==> config.mk <==
export PLATFORM = ihp-sg13g2
export DESIGN_NAME = muldiv_unit_flat
export DESIGN_NICKNAME = d
export VERILOG_FILES = /design/src/rtl/muldiv_pkg.sv /design/src/rtl/muldiv_if.sv /design/src/rtl/muldiv_divstep.sv /design/src/rtl/muldiv_unit.sv /design/src/flat_wrapper.sv
export SDC_FILE = /design/constraint.sdc
export NUM_CORES = 1
export LEC_CHECK = 0
export ABC_AREA = 0
export BUFFER_PORTS_ARGS = -buffer_cell sg13g2_buf_4
export CELL_PAD_IN_SITES_DETAIL_PLACEMENT = 1
export CELL_PAD_IN_SITES_GLOBAL_PLACEMENT = 1
export CORE_MARGIN = 30
export CORE_UTILIZATION = 48
export DETAILED_ROUTE_END_ITERATION = 7
export PLACE_DENSITY = 0.89
export RECOVER_POWER = 25
export SLEW_MARGIN = 20
export SYNTH_ARGS = -nofsm -noshare
export SYNTH_HDL_FRONTEND = slang
export SYNTH_SLANG_ARGS = --single-unit
==> constraint.sdc <==
create_clock -name clk -period 3.8 [get_ports clk]
set_clock_uncertainty 0.05 [all_clocks]
set_input_delay 0.95 -clock clk [delete_from_list [all_inputs] [get_ports clk]]
set_output_delay 0.95 -clock clk [all_outputs]
set_load 0.01 [all_outputs]
==> src/rtl/muldiv_pkg.sv <==
// Shared definitions for the iterative M-extension multiply/divide unit:
// FSM states, funct3 op encodings and per-op signedness helpers.
package muldiv_pkg;

   typedef enum logic [1:0] {
      IDLE = 2'd0,
      CALC = 2'd1,
      DONE = 2'd2
   } muldivState_t;

   localparam logic [2:0] OP_MUL    = 3'b000;
   localparam logic [2:0] OP_MULH   = 3'b001;
   localparam logic [2:0] OP_MULHSU = 3'b010;
   localparam logic [2:0] OP_MULHU  = 3'b011;
   localparam logic [2:0] OP_DIV    = 3'b100;
   localparam logic [2:0] OP_DIVU   = 3'b101;
   localparam logic [2:0] OP_REM    = 3'b110;
   localparam logic [2:0] OP_REMU   = 3'b111;

   function automatic logic isDivOp(input logic [2:0] f3);
      return f3 inside {OP_DIV, OP_DIVU, OP_REM, OP_REMU};
   endfunction

   function automatic logic isRemOp(input logic [2:0] f3);
      return (f3 == OP_REM) || (f3 == OP_REMU);
   endfunction

   function automatic logic aIsSigned(input logic [2:0] f3);
      case (f3)
         OP_MULHU, OP_DIVU, OP_REMU: return 1'b0;
         default:                    return 1'b1;
      endcase
   endfunction

   function automatic logic bIsSigned(input logic [2:0] f3);
      case (f3)
         OP_MUL, OP_MULH, OP_DIV, OP_REM: return 1'b1;
         default:                         return 1'b0;
      endcase
   endfunction

endpackage

==> src/rtl/muldiv_if.sv <==
// EX-stage handshake between the pipeline (master) and the mul/div unit (slave).
interface muldiv_if #(
   parameter int XLEN = 32
);
   logic            start;
   logic            kill;
   logic [2:0]      funct3;
   logic [XLEN-1:0] a;
   logic [XLEN-1:0] b;
   logic [XLEN-1:0] result;
   logic            done;
   logic            busy;
   logic            stall_idex;
   logic            stall_exmem;

   modport master (
      output start, kill, funct3, a, b,
      input  result, done, busy, stall_idex, stall_exmem
   );

   modport slave (
      input  start, kill, funct3, a, b,
      output result, done, busy, stall_idex, stall_exmem
   );
endinterface

==> src/rtl/muldiv_divstep.sv <==
// One restoring-division step: shift the next dividend bit into the partial
// remainder and subtract the divisor if it fits.
module muldiv_divstep #(
   parameter int XLEN = 32
) (
   input  logic [XLEN-1:0] remIn,
   input  logic            bitIn,
   input  logic [XLEN-1:0] divisor,
   output logic [XLEN-1:0] remOut,
   output logic            qBit
);
   logic [XLEN-1:0] shiftedLow;
   logic            shiftedTop;

   // remIn < divisor, so a set top bit alone guarantees the divisor fits and
   // the XLEN-bit wrapped difference is the exact new remainder.
   always_comb begin
      shiftedTop = remIn[XLEN-1];
      shiftedLow = {remIn[XLEN-2:0], bitIn};
      qBit       = shiftedTop | (shiftedLow >= divisor);
      remOut     = qBit ? (shiftedLow - divisor) : shiftedLow;
   end
endmodule

==> src/rtl/muldiv_unit.sv <==
// Iterative RV32M multiply/divide unit: shift-add multiply retiring MUL_BPC bits
// per cycle, restoring divide one bit per cycle, sign fix-up on the way out.
module muldiv_unit
   import muldiv_pkg::*;
#(
   parameter int XLEN    = 32,
   parameter int MUL_BPC = 1
) (
   input  logic     clk,
   input  logic     reset,
   muldiv_if.slave  bus
);
   localparam int              CNT_W     = $clog2(XLEN + 1);
   localparam logic [CNT_W-1:0] MUL_STEPS = CNT_W'(XLEN / MUL_BPC);
   localparam logic [CNT_W-1:0] DIV_STEPS = CNT_W'(XLEN);
   localparam logic [XLEN-1:0]  MOST_NEG  = {1'b1, {(XLEN-1){1'b0}}};

   muldivState_t     stateReg;
   logic [CNT_W-1:0] cntReg;
   logic [2:0]       funct3Reg;
   logic             resSignReg;
   logic [XLEN-1:0]  accHiReg;
   logic [XLEN-1:0]  accLoReg;
   logic [XLEN-1:0]  opndReg;

   logic            aNeg, bNeg, divOp, divZero, divOvf, special, launchSign;
   logic [XLEN-1:0] aMag, bMag;

   always_comb begin
      aNeg       = aIsSigned(bus.funct3) & bus.a[XLEN-1];
      bNeg       = bIsSigned(bus.funct3) & bus.b[XLEN-1];
      aMag       = aNeg ? -bus.a : bus.a;
      bMag       = bNeg ? -bus.b : bus.b;
      divOp      = isDivOp(bus.funct3);
      divZero    = (bus.b == '0);
      divOvf     = aIsSigned(bus.funct3) && (bus.a == MOST_NEG) && (bus.b == '1);
      special    = divOp & (divZero | divOvf);
      launchSign = isRemOp(bus.funct3) ? aNeg : (aNeg ^ bNeg);
   end

   // Multiply: accHi accumulates, accLo holds the unconsumed multiplier bits and
   // fills from the top with finished low product bits as it shifts right.
   logic [XLEN+MUL_BPC-1:0] partial, mulSum;

   always_comb begin
      partial = {{MUL_BPC{1'b0}}, opndReg} * {{XLEN{1'b0}}, accLoReg[MUL_BPC-1:0]};
      mulSum  = {{MUL_BPC{1'b0}}, accHiReg} + partial;
   end

   // Divide: accHi is the partial remainder, accLo shifts the dividend out and
   // quotient bits in.
   logic [XLEN-1:0] remNext;
   logic            qBit;

   muldiv_divstep #(.XLEN(XLEN)) divStep (
      .remIn   (accHiReg),
      .bitIn   (accLoReg[XLEN-1]),
      .divisor (opndReg),
      .remOut  (remNext),
      .qBit    (qBit)
   );

   always_ff @(posedge clk or posedge reset) begin
      if (reset) begin
         stateReg   <= IDLE;
         cntReg     <= '0;
         funct3Reg  <= '0;
         resSignReg <= 1'b0;
         accHiReg   <= '0;
         accLoReg   <= '0;
         opndReg    <= '0;
      end else if (bus.kill) begin
         stateReg <= IDLE;
      end else begin
         case (stateReg)
            IDLE: begin
               if (bus.start) begin
                  funct3Reg <= bus.funct3;
                  opndReg   <= divOp ? bMag : aMag;
                  if (special) begin
                     // Final quotient/remainder are loaded raw; no iteration needed.
                     stateReg   <= DONE;
                     cntReg     <= '0;
                     resSignReg <= 1'b0;
                     accHiReg   <= divZero ? bus.a : '0;
                     accLoReg   <= divZero ? '1 : bus.a;
                  end else begin
                     stateReg   <= CALC;
                     cntReg     <= divOp ? DIV_STEPS : MUL_STEPS;
                     resSignReg <= launchSign;
                     accHiReg   <= '0;
                     accLoReg   <= divOp ? aMag : bMag;
                  end
               end
            end
            CALC: begin
               cntReg <= cntReg - CNT_W'(1);
               if (isDivOp(funct3Reg)) begin
                  accHiReg <= remNext;
                  accLoReg <= {accLoReg[XLEN-2:0], qBit};
               end else begin
                  accHiReg <= mulSum[XLEN+MUL_BPC-1:MUL_BPC];
                  accLoReg <= {mulSum[MUL_BPC-1:0], accLoReg[XLEN-1:MUL_BPC]};
               end
               if (cntReg == CNT_W'(1)) begin
                  stateReg <= DONE;
               end
            end
            DONE:    stateReg <= IDLE;
            default: stateReg <= IDLE;
         endcase
      end
   end

   logic [2*XLEN-1:0] prodFix;
   logic [XLEN-1:0]   divSel, divFix, resVal;

   always_comb begin
      prodFix = resSignReg ? -{accHiReg, accLoReg} : {accHiReg, accLoReg};
      divSel  = isRemOp(funct3Reg) ? accHiReg : accLoReg;
      divFix  = resSignReg ? -divSel : divSel;
      if (isDivOp(funct3Reg)) begin
         resVal = divFix;
      end else if (funct3Reg == OP_MUL) begin
         resVal = prodFix[XLEN-1:0];
      end else begin
         resVal = prodFix[2*XLEN-1:XLEN];
      end
   end

   logic stall;
   assign stall = ~reset & (((stateReg == IDLE) & bus.start & ~bus.kill) | (stateReg == CALC));

   assign bus.result      = (stateReg == DONE) ? resVal : '0;
   assign bus.done        = (stateReg == DONE);
   assign bus.busy        = (stateReg == CALC) || (stateReg == DONE);
   assign bus.stall_idex  = stall;
   assign bus.stall_exmem = stall;
endmodule

==> src/flat_wrapper.sv <==
// flat-port wrapper written by rule: the top's interface ports become plain ports
module muldiv_unit_flat import muldiv_pkg::*;
#(
   parameter int XLEN    = 32,
   parameter int MUL_BPC = 1
)
  (clk, reset, bus_start, bus_kill, bus_funct3, bus_a, bus_b, bus_result, bus_done, bus_busy, bus_stall_idex, bus_stall_exmem);
  muldiv_if #(.XLEN(XLEN)) bus_i ();
  input  logic clk;
  input  logic reset;
  input wire logic [$bits(bus_i.start)-1:0] bus_start;
  input wire logic [$bits(bus_i.kill)-1:0] bus_kill;
  input wire logic [$bits(bus_i.funct3)-1:0] bus_funct3;
  input wire logic [$bits(bus_i.a)-1:0] bus_a;
  input wire logic [$bits(bus_i.b)-1:0] bus_b;
  output wire logic [$bits(bus_i.result)-1:0] bus_result;
  output wire logic [$bits(bus_i.done)-1:0] bus_done;
  output wire logic [$bits(bus_i.busy)-1:0] bus_busy;
  output wire logic [$bits(bus_i.stall_idex)-1:0] bus_stall_idex;
  output wire logic [$bits(bus_i.stall_exmem)-1:0] bus_stall_exmem;
  assign bus_i.start = bus_start;
  assign bus_i.kill = bus_kill;
  assign bus_i.funct3 = bus_funct3;
  assign bus_i.a = bus_a;
  assign bus_i.b = bus_b;
  assign bus_result = bus_i.result;
  assign bus_done = bus_i.done;
  assign bus_busy = bus_i.busy;
  assign bus_stall_idex = bus_i.stall_idex;
  assign bus_stall_exmem = bus_i.stall_exmem;
  muldiv_unit #(.XLEN(XLEN), .MUL_BPC(MUL_BPC)) u_core (.clk(clk), .reset(reset), .bus(bus_i));
endmodule
==> impl_results.md, run 1 <==
* Initial antenna violation count at 0
* Peak VDD IR at 0.00848 V
* # Taps at 0
* Diode count at 0
* Ys Warns at 1
* Critical path required time at around 2.8 ns
* Fill cells at between 4k and 5k
* Worst Max-Slew Pin Slew at 0.639 ns
* Mapped Nets at approximately 2.4k
* Hold Path Class: flop to flop
* Violated checks: fanout limit
* Avg Cell Area, Syn at between 10 and 15 sq um
* Synthesized flop and latch total at 108
* R2R Path End: u_core.accHiReg[21]$_DFFE_PP0P_
* Power Dens Cells at 363 nW/um^2
* WL Metal3 at ~42 mm
* Die width at ~300 um
* Share of layout cells above drive strength 1 at 0.0726
* Drt pass-1 iters at 7
* Post-Synthesis Cell Area at about 27000 sq um
* Crit Path Class: flop to primary output
* Final nets at 2548
* Htree depth at 4
* Count of pins over their slew limit at 0
* Max-fanout violation count at 1
* Crit. End Element: primary output
* Max Fclk at 266 MHz
* Worst hold start: u_core.cntReg[3]$_DFFE_PP0P_
* I/O Buffers at 106
* Crit path DAT at between 2 and 3 ns
* Hold Fails Final Rpt at 0
* Clock Sinks at about 110
* Leakage at roughly 1600 nW
* Unique masters post-synth at 36
* Detailed Route Iter0 Violations at 1472
* Most common cell after layout, fill and taps aside: o21ai_1
* Switching share of power at 0.495
* Core area at roughly 57000 sq um
* R2R cell count at 15
* Hpwl dp at roughly 70 mm
* Post-Syn Instances at 2375
* Number of global-route vias before repair at 17.5k
* CTS buffer count at 17
* GRT Total Usage at 0.127
* Pin count of the biggest net entering global routing at 17
* Crit start category: flop
* Die height at 298 um
* Flop pwr share at 0.268
* Status: finished, violations left
* Final Routed Wirelength at 89.9 mm
* Crit path max fanout at 4
* Finished Cell Area at 29200 sq um
* Clock group share of total power at 0.095
* Worst-skew pair later-pin latency at roughly 0.31 ns
* P_int at ~5.3 mW
* IO Pins at roughly 110
* Grt ovf at 0
* WHS Path Cells at 2
* Vias at 18.1k
* DR DRC count at 0
* RSZ-0062 raised after global routing: yes
* CTS tree: done
* Bufs on Longest Clock Path at 2
* Metal4 WL at between 7 and 8 mm
* # setup viols final at 0
* Layout area overhead at 6.96%
* Clock Tree Root: buf_8
* First-pass GRT wire length at 131 mm
* Most frequent cells in the layout: o21ai_1 (335), buf_1 (301), nand2_1 (287)
* Max cap viols at 0
* Reg-to-reg critical path startpoint: u_core.accHiReg[0]$_DFFE_PP0P_
* Wirelength per Cell at between 30 and 40 um
* Min cycle time layout at approximately 3.8 ns
* Part of the power in combinational logic at 0.637
* Placed cell area at 28000 sq um
* Fin Setup TNS at 0 ns
* Starting Density at 0.481
* Max-Slew Margin vs Limit at 0.745
* Sw power at ~5.2 mW
* WHS at 0.273 ns
* DR vias/cell at 7.31
* Routed length on Metal2 at about 40 mm
* Crit path from: u_core.funct3Reg[2]$_DFFE_PP0P_
* Reg2Reg Setup Slack at about 0.48 ns
* Register area share after synthesis at 0.194
* Die area at between 80000 and 90000 sq um
* Final period utilization at 0.990
* Std cell rows at 63
* Gpl congestion at between 0.5 and 0.6
* Min-Delay Endpoint: u_core.cntReg[3]$_DFFE_PP0P_
* Clock slew at reported path FFs at about 0.030 ns
* Routed Antenna Nets at 0
## layout make-up
cell class / count / area [sq um] / area share
clock buffer: 17 / 749 / 0.0257
clock inverter: 4 / 21.8 / 0.000746
timing repair buffer: 410 / 3740 / 0.128
multi-input combinational: 1857 / 18900 / 0.648
inverter: 83 / 455 / 0.0156
sequential: 108 / 5300 / 0.182
## power by group through the flow
stage / Clock [mW] / Sequential, mW / Combinational [mW]
after floorplan: 0 / 2.33 / 5.07
after global placement: 0 / 2.75 / 5.96
after CTS: 0.999 / 2.80 / 6.44
final: 1.01 / 2.84 / 6.74
after detailed placement: 0 / 2.78 / 6.27
after global routing: 1.04 / 2.87 / 7.22
## synth_stat cells
| master | number | share of area |
|---|---|---|
| o21ai_1 | 335 | 0.11 |
| nand2_1 | 289 | 0.077 |
| buf_1 | 255 | 0.068 |
| nor2_1 | 219 | 0.058 |
| a21oi_1 | 180 | 0.060 |
| xnor2_1 | 167 | 0.089 |
| dfrbpq_1 | 108 | 0.19 |
| xor2_1 | 82 | 0.044 |
| inv_1 | 81 | 0.016 |
| mux2_1 | 72 | 0.048 |
| a22oi_1 | 65 | 0.026 |
| nand2b_1 | 65 | 0.022 |
| nor3_1 | 65 | 0.022 |
| nand3_1 | 48 | 0.016 |
| buf_2 | 42 | 0.014 |
| a221oi_1 | 41 | 0.022 |
| or2_1 | 40 | 0.013 |
| nor2b_1 | 33 | 0.011 |
| nor4_1 | 27 | 0.011 |
| buf_4 | 24 | 0.013 |
| and2_1 | 21 | 0.0070 |
| a21o_1 | 18 | 0.0084 |
| nand4_1 | 17 | 0.0068 |
| a21oi_2 | 12 | 0.0064 |
| and3_1 | 12 | 0.0056 |
| or4_1 | 11 | 0.0059 |
| or3_1 | 9 | 0.0042 |
| nor3_2 | 8 | 0.0048 |
| nor4_2 | 7 | 0.0056 |
| buf_8 | 6 | 0.0052 |
| nand3b_1 | 5 | 0.0023 |
| and4_1 | 4 | 0.0021 |
| inv_2 | 2 | 0.00053 |
| nand2_2 | 2 | 0.00080 |
| nor2b_2 | 2 | 0.00093 |
| nor2_2 | 1 | 0.00040 |
## timing repair
| item | CTS | global route |
|---|---|---|
| endpoints found under the setup margin | 6 | 13 |
| pin swaps | 0 | 24 |
| resized for setup | 4 | 18 |
| hold buffers | 0 | 0 |
| setup buffers | 1 | 39 |
## per-layer routing
metal / vias to the layer above / global-route usage / share of wire
Metal5: - / 0.00119 / 0.0051
Metal1: 8252 / - / -
Metal3: 1069 / 0.212 / 0.47
Metal4: 46 / 0.0136 / 0.086
Metal2: 8759 / 0.289 / 0.44
## worst max-delay path by stage
stage / end / depth (start not counted)
2_1_floorplan: bus_result[27] / 20
3_3_place_gp: u_core.accLoReg[8]$_DFFE_PP0P_ / 16
3_5_place_dp: u_core.accLoReg[3]$_DFFE_PP0P_ / 16
4_1_cts: bus_result[20] / 16
5_1_grt: bus_result[11] / 21
6_report: bus_result[11] / 21
## sequential cells by signal, indices dropped and copies added, names as in the netlist
signal	cells
u_core.stateReg	2
u_core.accLoReg	32
u_core.accHiReg	32
u_core.opndReg	32
u_core.cntReg	6
u_core.funct3Reg	3
u_core.resSignReg	1
## cell families after synthesis
kind of cell	share of synthesized area
simple gates	0.276
compound gates	0.234
buf+inv	0.116
xor+xnor	0.132
flops	0.194
mux	0.0479
## critical path, cell delays in order (launching register included)
cell	delay, ns
dfrbpq_2	0.20
and2_2	0.13
buf_1	0.10
mux2_1	0.19
or4_1	0.23
or4_1	0.25
buf_1	0.09
buf_1	0.07
buf_1	0.06
buf_1	0.06
buf_1	0.06
buf_1	0.07
buf_1	0.07
buf_1	0.07
buf_1	0.07
o21ai_1	0.14
inv_1	0.08
a21oi_1	0.09
xnor2_1	0.11
o21ai_1	0.07
a21oi_1	0.10
buf_4	0.12
## stage by stage
stage / std cells / utilization / power (mW) / setup WS (ns)
after floorplan: 2375 / - / 7.39 / 0.404
after detailed placement: 2419 / 0.494 / 9.06 / 0.0870
after CTS: 2441 / 0.509 / 10.2 / -0.00186
final: 2479 / 0.515 / 10.6 / 0.0368
after global routing: 2479 / 0.515 / 11.1 / -0.142
after global placement: 2419 / 0.494 / 8.72 / 0.208
Power figures use the tool's default switching activity.
==> run 2: changes to the inputs <==
--- a/config.mk
+++ b/config.mk
@@ -10,11 +10,12 @@
 export CELL_PAD_IN_SITES_DETAIL_PLACEMENT = 1
 export CELL_PAD_IN_SITES_GLOBAL_PLACEMENT = 1
 export CORE_MARGIN = 30
-export CORE_UTILIZATION = 48
+export CORE_UTILIZATION = 49
 export DETAILED_ROUTE_END_ITERATION = 7
-export PLACE_DENSITY = 0.89
+export PLACE_DENSITY = 0.9
 export RECOVER_POWER = 25
 export SLEW_MARGIN = 20
 export SYNTH_ARGS = -nofsm -noshare
 export SYNTH_HDL_FRONTEND = slang
+export SYNTH_HIERARCHICAL = 1
 export SYNTH_SLANG_ARGS = --single-unit
==> run 2 against run 1 <==
  * The flow finishes with violations (fanout limit, setup timing)
  * First-iteration DRC count up 60%
  * Flip-flop and latch count unchanged
  * Critical path depth down 7
  * Count of clock-buffer cells in the layout unchanged
  * Synthesized cell count up 1.2%
  * Core utilization up 0.50 points
  * Critical endpoint is now bus_result[31]
  * Largest power group unchanged
  * Highest routed layer unchanged
==> impl_results.md, run 2 <==
* Hold_buf cts at 0
* Routed Antenna Nets at 0
* Fin Setup TNS at -1.08 ns
* Most frequent cells in the layout: nand2_1 (331), o21ai_1 (319), buf_1 (270)
* Main flop type after synthesis: dfrbpq_1
* Flop pwr share at 0.313
* Power, Total at 7.18 mW
* CTS buffer count at 17
* Die height at 300 um
* Initial antenna violation count at 0
* Layout Cells excl Fill at about 2.5k
* Crit Path Class: flop to primary output
* Max-Slew Margin vs Limit at 0.771
* Crit path DAT at a little over 3 ns
* Reg2Reg Setup Slack at roughly 0.24 ns
* Count of pins over their slew limit at 0
* Max cap viols at 0
* Gpl congestion at 0.556
* Top cell type's share of synthesized area at 0.188
* Area contributors post-synth: dfrbpq_1 (19%), o21ai_1 (10%), xnor2_1 (9.0%), nand2_1 (8.5%), buf_1 (5.6%)
* Part of the power in combinational logic at 0.544
* Multi-input logic area at about 20000 sq um
* Clock Sinks at ~110
* Status: finished, violations left
* Register area at around 5300 sq um
* P_int at around 4 mW
* Most common cell after layout, fill and taps aside: nand2_1
* Critical Path Sink: bus_result[31]
* Htree depth at 4
* Starting Density at 0.495
* Top flop regs: u_core/accHiReg (32), u_core/accLoReg (32), u_core/opndReg (32)
* Drt pass-1 iters at 5
* Clock Tree Root: buf_8
* Post-synth top area cell: dfrbpq_1
* Post-Synthesis Cell Area at 28200 sq um
* Hold Fails Final Rpt at 0
* CTS tree: done
* Std cell rows at 63
* Violated checks: fanout limit, setup timing
* Core area at 57000 sq um
* Finished Cell Area at 29700 sq um
* Max-fanout violation count at 1
* Vias at a little under 20k
* # Taps at 0
* Max Fclk at between 200 and 250 MHz
* Reg-to-reg critical path startpoint: u_core/accLoReg[0]$_DFFE_PP0P_
* Mapped Nets at 2474
* Final Routed Wirelength at between 90 and 100 mm
* Final nets at ~2.6k
* Min cycle time layout at between 4 and 5 ns
* Leakage at about 1600 nW
* Switching share of power at 0.443
* Wirelength per Cell at approximately 39 um
* Post-Syn Instances at between 2k and 2.5k
* Die width at ~300 um
* Final period utilization at 1.06
* Pin count of the biggest net entering global routing at 17
* Placed cell area at 28600 sq um
* Clock group share of total power at 0.144
* Sw power at 3.18 mW
* Worst Max-Slew Pin Slew at around 0.57 ns
* Inst Count DP at roughly 2.4k
* Crit start category: flop
* Bufs on Longest Clock Path at 2
* Worst-skew pair later-pin latency at 0.32 ns
* Avg Cell Area, Syn at approximately 12 sq um
* R2R cell count at 19
* Power Dens Cells at roughly 240 nW/um^2
* RSZ-0062 raised after global routing: yes
* Routed length on Metal2 at ~43 mm
* Fill cells at ~4.3k
* Share of layout cells above drive strength 1 at 0.0698
* DR DRC count at 0
* Grt ovf at 0
* Hpwl dp at between 70 and 80 mm
* # setup viols final at 7
* WL Metal3 at between 40 and 50 mm
* Post-synth top cells: nand2_1 (331), o21ai_1 (319), buf_1 (218), nor2_1 (180), xnor2_1 (175)
* Detailed Route Iter0 Violations at around 2.4k
* Most frequent cell after synthesis: nand2_1
* Crit path max fanout at 8
* R2R Path End: u_core/accHiReg[29]$_DFFE_PP0P_
* Register area share after synthesis at 0.188
* Peak VDD IR at about 0.007 V
* Metal4 WL at 13.7 mm
* First-pass GRT wire length at 132 mm
* Crit. End Element: primary output
* IO Pins at roughly 110
* Unique masters post-synth at 39
* Hold Path Class: flop to flop
* Clock slew at reported path FFs at 0.03 ns
* Critical path required time at about 2.8 ns
* Final WS setup at -0.245 ns
* Number of global-route vias before repair at approximately 17k
* I/O Buffers at 106
* Diode count at 0
* Synthesized flop and latch total at between 100 and 150
* Layout area overhead at 5.09%
* Crit path from: u_core/funct3Reg[2]$_DFFE_PP0P_
* Die area at 90000 sq um
* GRT Total Usage at 0.127
* DR vias/cell at slightly below 8
* Ys Warns at 5
[run 2: cell count changes in the layout (fill, tap and decap cells not counted), moves of 15 or more]
cell,before,now
or3_1,9,26
nand2b_1,62,46
nor2_1,217,178
nand2_1,287,331
o21ai_1,335,319
a21oi_1,178,163
buf_1,301,270
xor2_1,82,107
[run 2: cell type report]
cell class              instances  area share
inverters                      98      0.0182
clock inverters                 4    0.000734
multi-input cells            1888       0.658
clock buffers                  17      0.0253
repair buffers                377       0.119
flip-flops and latches        108       0.179
[run 2: per-stage QoR]
stage	util	hold WS, ns	setup WS, ns
after floorplan	-	0.220	0.417
after global placement	0.501	0.221	0.236
after detailed placement	0.501	0.242	0.138
after CTS	0.515	0.251	0.00946
after global routing	0.520	0.281	-0.347
final	0.520	0.256	-0.245
[run 2: logic make-up after synthesis]
group           share of synthesized area
buf+inv                             0.123
mux                                0.0534
compound gates                      0.217
simple gates                        0.274
xor+xnor                            0.145
flops                               0.188
[run 2: how the worst min path moves through the flow]
stage                                endpoint                      startpoint  depth (start not counted)  slack (ns)
2_1_floorplan    u_core/cntReg[4]$_DFFE_PP0P_    u_core/cntReg[4]$_DFFE_PP0P_                          2        0.22
3_3_place_gp   u_core/opndReg[26]$_DFFE_PP0P_  u_core/opndReg[26]$_DFFE_PP0P_                          2        0.22
3_5_place_dp   u_core/opndReg[26]$_DFFE_PP0P_  u_core/opndReg[26]$_DFFE_PP0P_                          2        0.24
4_1_cts        u_core/opndReg[26]$_DFFE_PP0P_  u_core/opndReg[26]$_DFFE_PP0P_                          2        0.25
5_1_grt        u_core/opndReg[26]$_DFFE_PP0P_  u_core/opndReg[26]$_DFFE_PP0P_                          2        0.28
6_report       u_core/opndReg[26]$_DFFE_PP0P_  u_core/opndReg[26]$_DFFE_PP0P_                          2        0.26
[run 2: worst max-delay path, stage by stage, from the launching register on]
cell	delay [ns]
dfrbpq_2	0.20
and2_2	0.21
mux2_2	0.24
nor3_2	0.12
nand3b_1	0.19
or4_1	0.28
or3_1	0.25
or3_1	0.22
or3_2	0.24
nor4_2	0.11
nor2_2	0.06
xnor2_1	0.10
a22oi_1	0.11
o21ai_1	0.21
buf_4	0.17
[run 2: what timing repair did]
action,CTS,global route
endpoints found under the setup margin,5,4
gates cloned,0,0
setup buffers,7,26
endpoints found under the hold margin,0,0
pin swaps,10,18
resized for setup,7,18
[run 2: power by group through the flow]
stage	clock network, mW	logic [mW]	registers, mW
finish	1.03	3.91	2.25
global route	1.06	4.16	2.26
CTS	1.01	3.65	2.21
detailed placement	0	3.57	2.22
global placement	0	3.39	2.19
floorplan	0	2.90	2.02
[run 2: per-layer routing]
metal	global-route usage	share of wire
Metal2	0.310	0.44
Metal3	0.194	0.41
Metal4	0.0147	0.14
Metal5	0	0.0048
==> run 3: changes to the inputs <==
--- a/config.mk
+++ b/config.mk
@@ -12,7 +12,7 @@
 export CORE_MARGIN = 30
 export CORE_UTILIZATION = 49
 export DETAILED_ROUTE_END_ITERATION = 7
-export PLACE_DENSITY = 0.9
+export PLACE_DENSITY = 0.89
 export RECOVER_POWER = 25
 export SLEW_MARGIN = 20
 export SYNTH_ARGS = -nofsm -noshare
==> run 3 against run 2 <==
  * The run still ends with fanout limit, setup timing unresolved
  * Flip-flop and latch count did not move
  * Sequential power barely moved
  * Register-to-register slack improved by 0.19 ns
  * Highest routed layer unchanged
  * Total power rose by 0.93%
  * Hold slack got worse by 0.016 ns
  * Fmax rose by 2.0%
  * Critical path depth fell by 1
  * Non-clock buffer count rose by 24
  * Die area did not move
  * Sequential share of layout area fell by 0.10 points
  * Routed wire length fell by 0.93%
  * Global-route usage fell by 0.39 points
  * Largest power group unchanged
==> impl_results.md, run 3 (same netlist as run 2, synthesis figures left out) <==
* DR vias/cell at between 7 and 8
* Initial antenna violation count at 0
* CTS tree: done
* Clock group share of total power at 0.143
* Gpl congestion at 0.550
* Worst Max-Slew Pin Slew at 0.801 ns
* # Taps at 0
* Clock Tree Root: buf_8
* GRT Total Usage at 0.123
* Routed length on Metal2 at roughly 43 mm
* Max-fanout violation count at 1
* Hpwl dp at 70.3 mm
* Count of pins over their slew limit at 0
* Worst-skew pair later-pin latency at 0.32 ns
* Register area at about 5300 sq um
* I/O Buffers at about 110
* Max layer used: Metal5
* Routed Antenna Nets at 0
* Leakage at 1540 nW
* # setup viols final at 5
* Pin count of the biggest net entering global routing at 17
* Die area at 90000 sq um
* Clock Sinks at between 100 and 150
* Share of layout cells above drive strength 1 at 0.0767
* Number of global-route vias before repair at 17.3k
* Peak VDD IR at a little under 0.005 V
* Switching share of power at 0.444
* Min cycle time layout at ~4 ns
* Diode count at 0
* Critical path required time at 2.80 ns
* Max stage delay on crit path at roughly 0.26 ns
* Crit. End Element: primary output
* Place WS at -0.0131 ns
* Power Dens Cells at 243 nW/um^2
* WL Metal3 at 40.3 mm
* RSZ-0062 raised after global routing: yes
* Htree depth at 4
* Most common cell after layout, fill and taps aside: nand2_1
* Max Fclk at roughly 250 MHz
* Layout area overhead at 5.95%
* Final WS setup at -0.167 ns
* Core area at approximately 57000 sq um
* Hold Path Class: flop to flop
* Std cell rows at 63
* Crit path max fanout at 6
* Die height at approximately 300 um
* Most frequent CP cell: or4_1
* Wirelength per Cell at 38.3 um
* Detailed Route Iter0 Violations at between 2k and 2.5k
* Crit path DAT at between 2 and 3 ns
* CTS buffer count at 17
* Sw power at about 3.2 mW
* Max cap viols at 0
* Crit start category: flop
* Metal4 WL at roughly 12 mm
* Hold Fails Final Rpt at 0
* Final nets at 2585
* Fill cells at about 4.4k
* Drt pass-1 iters at 5
* Max-Slew Margin vs Limit at 0.680
* Slowest CP cell: dfrbpq_1
* Crit Path Class: flop to primary output
* Status: finished, violations left
* P_int at 4.03 mW
* Clock slew at reported path FFs at approximately 0.030 ns
* Violated checks: fanout limit, setup timing
* Die width at 300 um
* DR DRC count at 0
* Bufs on Longest Clock Path at 2
* Grt ovf at 0
* Vias at 19.3k
* IO Pins at 107
* Part of the power in combinational logic at 0.549
* Hold_buf cts at 0
* Top flop regs: u_core/accHiReg (32), u_core/accLoReg (32), u_core/opndReg (32)
* First-pass GRT wire length at around 130 mm
* Most frequent cells in the layout: nand2_1 (329), o21ai_1 (319), buf_1 (291)
* Starting Density at 0.495
* Inst Count DP at about 2.4k
* Final Routed Wirelength at between 90 and 100 mm
* Cell Chain, Critical Path: or3_2 > nor4_2 > nand3_1 > or4_1 > or4_1 > or2_1 > or3_1 > or4_1 > o21ai_1 > xnor2_1 > nand3_1 > o21ai_1 > buf_4
* Final period utilization at 1.04
* Layout Cells excl Fill at 2516
* Flop pwr share at 0.308
* Multi-input logic area at 19600 sq um
## run 3: changes by cell type in the layout (fill, tap and decap cells not counted), moves of 2 or more
| cell | before | now |
|---|---|---|
| mux2_1 | 78 | 76 |
| dfrbpq_1 | 99 | 92 |
| mux2_2 | 5 | 7 |
| nand2_2 | 1 | 3 |
| dfrbpq_2 | 9 | 16 |
| buf_1 | 270 | 291 |
| nand2_1 | 331 | 329 |
| buf_2 | 1 | 4 |
## run 3: path summary, 6_finish.rpt
| path | start | cells after the start | slack (ns) | end |
|---|---|---|---|---|
| worst max-delay path | u_core/accLoReg[2]$_DFFE_PP0P_ | 13 | -0.17 | bus_result[31] |
| worst min-delay path | u_core/opndReg[26]$_DFFE_PP0P_ | 2 | 0.24 | u_core/opndReg[26]$_DFFE_PP0P_ |
| worst max register to register | u_core/accHiReg[5]$_DFFE_PP0P_ | 18 | 0.43 | u_core/accHiReg[10]$_DFFE_PP0P_ |
| worst min register to register | u_core/opndReg[26]$_DFFE_PP0P_ | 2 | 0.24 | u_core/opndReg[26]$_DFFE_PP0P_ |
| max in group asynchronous | reset | 5 | 1.72 | u_core/accLoReg[3]$_DFFE_PP0P_ |
| min in group asynchronous | reset | 2 | 1.08 | u_core/stateReg[0]$_DFFE_PP0P_ |
## run 3: repair_timing
item                       4_1_cts  5_1_grt
setup endpoints to repair        5        5
setup buffers                   10       52
resized for setup                9       37
cloned                           0        0
pin swaps                       10       22
## run 3: power by group through the flow
| stage | combinational, mW | clock, mW | sequential, mW |
|---|---|---|---|
| floorplan | 2.90 | 0 | 2.02 |
| CTS | 3.64 | 0.999 | 2.21 |
| detailed placement | 3.58 | 0 | 2.22 |
| finish | 3.98 | 1.03 | 2.23 |
| global route | 4.24 | 1.07 | 2.25 |
| global placement | 3.41 | 0 | 2.19 |
## run 3: stage by stage
step / TNS [ns] / hold slack [ns] / area (sq um) / utilization / power, mW
3_5_place_dp: -0.0131 / 0.237 / 28500 / 0.501 / 5.80
4_1_cts: 0 / 0.245 / 29400 / 0.516 / 6.84
2_1_floorplan: 0 / 0.220 / 28200 / - / 4.92
5_1_grt: -1.22 / 0.269 / 29900 / 0.524 / 7.56
6_report: -0.437 / 0.240 / 29900 / 0.524 / 7.25
3_3_place_gp: 0 / 0.223 / 28500 / 0.501 / 5.60
## run 3: area by class of cell
cell class                 instances  area share
sequential                       108       0.178
inverter                          98      0.0180
clock buffer                      17      0.0251
multi-input combinational       1888       0.654
clock inverter                     4    0.000728
timing repair buffer             401       0.124
## run 3: layer usage
metal / vias to the layer above / track usage
Metal1: 8360 / -
Metal2: 9256 / 0.298
Metal3: 1607 / 0.192
Metal4: 64 / 0.0129
Metal5: - / 0
## run 3: worst max-delay path: cells and delay by family, from the launching register on
family | cells | cell delay (ns)
xor+xnor | 1 | 0.13
compound gates | 2 | 0.35
buf+inv | 1 | 0.18
flops | 1 | 0.26
simple gates | 9 | 1.71
